===== config.mk =====
export PLATFORM = asap7
export DESIGN_NAME = aim_line_drawer_flat
export DESIGN_NICKNAME = d
export VERILOG_FILES = /design/src/rtl/aim_line_drawer_if.sv /design/src/rtl/aim_line_drawer.sv /design/src/flat_wrapper.sv
export SDC_FILE = /design/constraint.sdc
export NUM_CORES = 1
export LEC_CHECK = 0
export BUFFER_PORTS_ARGS = -buffer_cell BUFx2_ASAP7_75t_R
export CAP_MARGIN = 25
export CELL_PAD_IN_SITES_DETAIL_PLACEMENT = 1
export CELL_PAD_IN_SITES_GLOBAL_PLACEMENT = 1
export CORE_MARGIN = 0.75
export CORE_UTILIZATION = 45
export CORNER = TC
export CTS_BUF_LIST = BUFx16f_ASAP7_75t_R
export DETAILED_ROUTE_END_ITERATION = 10
export HOLD_SLACK_MARGIN = 10.0
export PLACE_DENSITY_LB_ADDON = 0.15
export SLEW_MARGIN = 10
export SYNTH_ARGS = -nofsm -noshare
export SYNTH_HDL_FRONTEND = slang
export SYNTH_SLANG_ARGS = --single-unit

===== constraint.sdc =====
# times in ps, capacitances in fF
create_clock -name clk -period 950 [get_ports clk]
set_clock_uncertainty 15 [all_clocks]
set_input_delay 47.5 -clock clk [delete_from_list [all_inputs] [get_ports clk]]
set_output_delay 47.5 -clock clk [all_outputs]
set_load 10 [all_outputs]

===== src/rtl/aim_line_drawer_if.sv =====
// rtl/aim_line_drawer_if.sv - request and VGA write-port bundle for the aim line drawer
//
// Request side : start, x0/y0 (pivot), x1/y1 (end point), color
// Plot side    : plot_x, plot_y, plot_color, plot (write strobe)
// Status       : busy (request in progress), done (one-cycle completion pulse)
// master drives the request and observes plots; slave is the drawer.
interface aim_line_drawer_if;
    logic       start;
    logic [7:0] x0;
    logic [6:0] y0;
    logic [7:0] x1;
    logic [6:0] y1;
    logic [2:0] color;
    logic [7:0] plot_x;
    logic [6:0] plot_y;
    logic [2:0] plot_color;
    logic       plot;
    logic       busy;
    logic       done;

    modport master (
        output start, x0, y0, x1, y1, color,
        input  plot_x, plot_y, plot_color, plot, busy, done
    );

    modport slave (
        input  start, x0, y0, x1, y1, color,
        output plot_x, plot_y, plot_color, plot, busy, done
    );
endinterface


===== src/rtl/aim_line_drawer.sv =====
// rtl/aim_line_drawer.sv - Bresenham aim line drawer with erase of the previous line
//
// clk    : rising-edge clock
// resetn : asynchronous active-low reset
// bus    : aim_line_drawer_if.slave (request in, VGA write port and status out)
// All outputs are registered, so they trail the state that produced them by one cycle.
module aim_line_drawer #(
    parameter logic [2:0] BG_COLOR = 3'b000,
    parameter bit         ERASE_EN = 1'b1
) (
    input  logic             clk,
    input  logic             resetn,
    aim_line_drawer_if.slave bus
);
    typedef enum logic [2:0] {IDLE, SETUP_E, ERASE, SETUP_D, DRAW, FINISH} state_t;
    state_t state, state_next;

    // latched request and the stored previous line
    logic [7:0] nx0, nx1, px0, px1;
    logic [6:0] ny0, ny1, py0, py1;
    logic [2:0] ncol;
    logic       prev_valid;

    // Bresenham state for the line being rasterised
    logic [7:0]        cx, xe, dx;
    logic [6:0]        cy, ye;
    logic signed [9:0] dy, err;
    logic              sx, sy;

    logic [7:0] plot_x_r;
    logic [6:0] plot_y_r;
    logic [2:0] plot_color_r;
    logic       plot_r, busy_r, done_r;

    assign bus.plot_x     = plot_x_r;
    assign bus.plot_y     = plot_y_r;
    assign bus.plot_color = plot_color_r;
    assign bus.plot       = plot_r;
    assign bus.busy       = busy_r;
    assign bus.done       = done_r;

    // done is still high in the first IDLE cycle; a start there is dropped
    logic accept;
    assign accept = (state == IDLE) && bus.start && !done_r;

    // setup source: previous line for the erase pass, new line otherwise
    logic [7:0] s_xs, s_xe, s_dx;
    logic [6:0] s_ys, s_ye, s_ady;
    always_comb begin
        s_xs = nx0;
        s_ys = ny0;
        s_xe = nx1;
        s_ye = ny1;
        if (state == SETUP_E) begin
            s_xs = px0;
            s_ys = py0;
            s_xe = px1;
            s_ye = py1;
        end
        s_dx  = (s_xe >= s_xs) ? (s_xe - s_xs) : (s_xs - s_xe);
        s_ady = (s_ye >= s_ys) ? (s_ye - s_ys) : (s_ys - s_ye);
    end

    // one Bresenham step; e2 needs one bit more than err
    logic                at_end, step_x, step_y;
    logic signed [10:0]  e2, dx_ext, dy_ext;
    logic signed [9:0]   add_x, add_y, err_next;
    always_comb begin
        at_end   = (cx == xe) && (cy == ye);
        e2       = $signed({err, 1'b0});
        dx_ext   = $signed({3'b000, dx});
        dy_ext   = $signed({dy[9], dy});
        step_x   = (e2 >= dy_ext);
        step_y   = (e2 <= dx_ext);
        add_x    = step_x ? dy : 10'sd0;
        add_y    = step_y ? $signed({2'b00, dx}) : 10'sd0;
        err_next = err + add_x + add_y;
    end

    always_ff @(posedge clk or negedge resetn) begin
        if (!resetn) state <= IDLE;
        else         state <= state_next;
    end

    always_comb begin
        state_next = state;
        unique case (state)
            IDLE:    if (accept) state_next = (ERASE_EN && prev_valid) ? SETUP_E : SETUP_D;
            SETUP_E: state_next = ERASE;
            ERASE:   if (at_end) state_next = SETUP_D;
            SETUP_D: state_next = DRAW;
            DRAW:    if (at_end) state_next = FINISH;
            FINISH:  state_next = IDLE;
            default: state_next = IDLE;
        endcase
    end

    always_ff @(posedge clk or negedge resetn) begin
        if (!resetn) begin
            nx0 <= '0; ny0 <= '0; nx1 <= '0; ny1 <= '0; ncol <= '0;
            px0 <= '0; py0 <= '0; px1 <= '0; py1 <= '0; prev_valid <= 1'b0;
            cx <= '0; cy <= '0; xe <= '0; ye <= '0; dx <= '0; dy <= '0;
            err <= '0; sx <= 1'b0; sy <= 1'b0;
            plot_x_r <= '0; plot_y_r <= '0; plot_color_r <= '0;
            plot_r <= 1'b0; busy_r <= 1'b0; done_r <= 1'b0;
        end else begin
            plot_r <= (state == ERASE) || (state == DRAW);
            done_r <= (state == FINISH);
            if ((state == ERASE) || (state == DRAW)) begin
                plot_x_r     <= cx;
                plot_y_r     <= cy;
                plot_color_r <= (state == ERASE) ? BG_COLOR : ncol;
            end
            unique case (state)
                IDLE: begin
                    if (accept) begin
                        nx0 <= bus.x0; ny0 <= bus.y0;
                        nx1 <= bus.x1; ny1 <= bus.y1;
                        ncol   <= bus.color;
                        busy_r <= 1'b1;
                    end
                end
                SETUP_E, SETUP_D: begin
                    cx  <= s_xs;
                    cy  <= s_ys;
                    xe  <= s_xe;
                    ye  <= s_ye;
                    dx  <= s_dx;
                    dy  <= -$signed({3'b000, s_ady});
                    err <= $signed({2'b00, s_dx}) - $signed({3'b000, s_ady});
                    sx  <= (s_xs < s_xe);
                    sy  <= (s_ys < s_ye);
                end
                ERASE, DRAW: begin
                    if (!at_end) begin
                        err <= err_next;
                        if (step_x) cx <= sx ? cx + 8'd1 : cx - 8'd1;
                        if (step_y) cy <= sy ? cy + 7'd1 : cy - 7'd1;
                    end
                end
                FINISH: begin
                    px0 <= nx0; py0 <= ny0;
                    px1 <= nx1; py1 <= ny1;
                    prev_valid <= 1'b1;
                    busy_r     <= 1'b0;
                end
                default: ;
            endcase
        end
    end
endmodule


===== src/flat_wrapper.sv =====
// flat-port wrapper written by rule: the top's interface ports become plain ports
module aim_line_drawer_flat 
#(
    parameter logic [2:0] BG_COLOR = 3'b000,
    parameter bit         ERASE_EN = 1'b1
)
  (clk, resetn, bus_start, bus_x0, bus_y0, bus_x1, bus_y1, bus_color, bus_plot_x, bus_plot_y, bus_plot_color, bus_plot, bus_busy, bus_done);
  aim_line_drawer_if bus_i ();
  input  logic clk;
  input  logic resetn;
  input wire logic [$bits(bus_i.start)-1:0] bus_start;
  input wire logic [$bits(bus_i.x0)-1:0] bus_x0;
  input wire logic [$bits(bus_i.y0)-1:0] bus_y0;
  input wire logic [$bits(bus_i.x1)-1:0] bus_x1;
  input wire logic [$bits(bus_i.y1)-1:0] bus_y1;
  input wire logic [$bits(bus_i.color)-1:0] bus_color;
  output wire logic [$bits(bus_i.plot_x)-1:0] bus_plot_x;
  output wire logic [$bits(bus_i.plot_y)-1:0] bus_plot_y;
  output wire logic [$bits(bus_i.plot_color)-1:0] bus_plot_color;
  output wire logic [$bits(bus_i.plot)-1:0] bus_plot;
  output wire logic [$bits(bus_i.busy)-1:0] bus_busy;
  output wire logic [$bits(bus_i.done)-1:0] bus_done;
  assign bus_i.start = bus_start;
  assign bus_i.x0 = bus_x0;
  assign bus_i.y0 = bus_y0;
  assign bus_i.x1 = bus_x1;
  assign bus_i.y1 = bus_y1;
  assign bus_i.color = bus_color;
  assign bus_plot_x = bus_i.plot_x;
  assign bus_plot_y = bus_i.plot_y;
  assign bus_plot_color = bus_i.plot_color;
  assign bus_plot = bus_i.plot;
  assign bus_busy = bus_i.busy;
  assign bus_done = bus_i.done;
  aim_line_drawer #(.BG_COLOR(BG_COLOR), .ERASE_EN(ERASE_EN)) u_core (.clk(clk), .resetn(resetn), .bus(bus_i));
endmodule

==> results.yml <==
outcome:
  status: "completed"
worst_setup_path:
  critPathMaxFanout: 10
  end_kind: "flop"
  start_kind: "flop"
  cp.arrival_ps: 831
  crit_type: "reg2reg"
  crit_required_ps: 969
timing:
  final.setup.tns_ps: 0
  slew_headroom_pct: 25.6
  hold_viol_final: 0
  timing.final.crit_period_ps: 812
  rsz0062_at_grt: "false"
  max_clock_freq_ghz: 1.23
  worst_pin_slew_ps: 238
  fin_crit_sh_pct: 85.5
  setup_viol: 0
  report.final.slew_viol_count: 0
global_routing:
  grt.busiest_layer: "M2"
  grt_pass1_vias: 10000
  grt_use_m4_pct: 2.06
  gr-total-overflow: 0
  grt_max_degree: 76
  grt_use_total_pct: 11.0
  use_m3_pct: 22.3
  grt_use_m2_pct: 27.2
  grt_pass1_wl_um: 5380
floorplanning:
  initial_utilization_pct: 45.5
  dieArea_um2: 391
  ios: 57
  num_rows: 67
  die_h_um: 19.8
  die_w_um: 19.8
  core-area_um2: 330
cells_and_area:
  stdcell_count: 1462
  finish.net_count: 1367
  layout_common_cells: "DFFASRHQNx1 (146), TIEHIx1 (146), BUFx2 (123)"
  antennaDiodeCount: 0
  nFillCells: 2250
  drive_gt1_share_pct: 33.9
  areaGrowthSynthToFinish_pct: 15.0
logic_synthesis:
  synthFlopType: "DFFASRHQNx1"
  avgSynthCellArea_um2: 0.140
  postSynth.asyncResetShare_pct: 100
  synthCells: 1077
  synth-seq-cells: 146
  syn_area_um2: 150
  synth_cell_types: 45
  yosys_warnings: 1
  yosysSeqAreaShare_pct: 36.8
cts:
  cts_max_level: 4
  cts_setup_buffers: 0
  cts_buffer_depth: 2
  cts_resized: 0
  clk_pin_slew_ps: 12
  cts_made_buffers: 17
  clock_sinks: 146
  cts-root-buf: "BUFx16f"
  cts_hold_buf: 67
  clkLatencyLatePin_ps: 62
  cts_tree: "done"
hold_path:
  hp-class: "in2async"
placed_design:
  place_congestion: 0.554
  hpwl_um: 2490
  io_buffers: 56
  dp.cells: 1360
job:
  maxCapViolations: 0
detailed_routing:
  post_drt_wl_per_cell_um: 2.34
  vias: 10800
  dr.pass1.iters: 4
  vias_per_cell: 7.41
  drc_errors: 0
  first_iter_violations: 277
  routed_wl_um: 3420
  drtAntennaViolNets: 0
-- worst paths after layout --
path                       slack, ps     startpoint             end  depth (start not counted)
setup / recovery                 138  u_core.err[1]   u_core.err[9]                         24
hold / removal                    22         resetn  u_core.ncol[1]                          3
setup reg to reg                 138  u_core.err[1]   u_core.err[9]                         24
hold reg to reg                   42  u_core.px1[7]   u_core.px1[7]                          1
max in group asynchronous        760         resetn   u_core.err[6]                          5
min in group clk                  25      bus_y1[2]   u_core.ny1[2]                          4
-- Yosys cell counts, types with 11 or more instances --
| library cell | instances | share of area [%] |
|---|---|---|
| DFFASRHQNx1 | 146 | 37 |
| AO21x1 | 109 | 6.3 |
| INVx1 | 99 | 2.9 |
| NAND2x1 | 79 | 4.6 |
| NOR2x1 | 71 | 4.1 |
| OA21x2 | 65 | 4.4 |
| AOI21x1 | 56 | 4.3 |
| AND2x2 | 53 | 3.1 |
| BUFx2 | 48 | 2.3 |
| XNOR2x2 | 39 | 4.2 |
| MAJx2 | 29 | 2.5 |
| XOR2x2 | 29 | 3.1 |
| OA211x2 | 28 | 2.2 |
| AND3x1 | 20 | 1.2 |
| OR3x1 | 19 | 1.1 |
| AND4x1 | 18 | 1.2 |
| AND5x1 | 17 | 1.3 |
| FAx1 | 16 | 2.2 |
| OR4x1 | 16 | 1.1 |
| OR2x2 | 13 | 0.76 |
| OAI21x1 | 11 | 0.85 |
-- cells by family after synthesis --
| kind of cell | after synthesis | synth area share, % |
|---|---|---|
| compound gates | 337 | 25.2 |
| simple gates | 316 | 19.5 |
| buf+inv | 164 | 6.50 |
| other cells | 1 | 0.0291 |
| fa+ha+maj | 45 | 4.70 |
| flops | 146 | 36.8 |
| xor+xnor | 68 | 7.26 |
-- final cells by class --
cell class                      count  area [um^2]  share of cell area, %
Clock buffer                       17         5.45                   3.16
Clock inverter                     15         1.37                  0.793
Inverter                          101         4.51                   2.61
Multi-Input combinational cell    766         85.2                   49.3
Sequential cell                   146         55.3                   32.0
Tap cell                          134         3.91                   2.26
Tie cell                          146         6.39                   3.70
Timing Repair Buffer              137         10.7                   6.18
-- sequential cells by signal, indices dropped and copies added, names as in the netlist, 7 cells and up --
register / cells
u_core.bus.plot_x: 8
u_core.bus.plot_y: 7
u_core.cx: 8
u_core.cy: 7
u_core.dx: 8
u_core.dy: 8
u_core.err: 10
u_core.nx0: 8
u_core.nx1: 8
u_core.ny0: 7
u_core.ny1: 7
u_core.px0: 8
u_core.px1: 8
u_core.py0: 7
u_core.py1: 7
u_core.xe: 8
u_core.ye: 7
-- worst max-delay path: stages, from the launching register on --
cell	delay, ps
DFFASRHQNx1	71
INVx1	24
OA211x2	36
AO21x1	24
MAJx2	28
MAJx2	28
MAJx2	28
MAJx2	28
MAJx2	27
OA21x2	42
OR2x2	35
FAx1	53
AND2x2	33
INVx1	12
FAx1	31
INVx1	17
MAJx2	31
MAJx2	32
MAJx2	30
MAJx2	31
MAJx2	30
MAJx2	30
XOR2x2	26
OA21x2	25
AOI22x1	14
-- stage by stage --
stage | instance area, um^2 | utilization, % | hold slack, ps | worst slack, ps
floorplan | 157 | - | 11.3 | 154
global placement | 160 | 48.6 | 42.0 | 156
detailed placement | 160 | 48.6 | 43.0 | 148
CTS | 172 | 52.1 | 10.7 | 135
global route | 173 | 52.3 | 23.2 | 110
finish | 173 | 52.3 | 21.7 | 138
-- metal layers --
layer	routed length [um]	part of all wire (%)
M2	1440	42
M3	1720	50
M4	213	6.2
M5	44	1.3
M6	0	0
M7	0	0
Power is not shown: default switching activity piles up to over one toggle a cycle in this logic, so the estimate is an artifact.
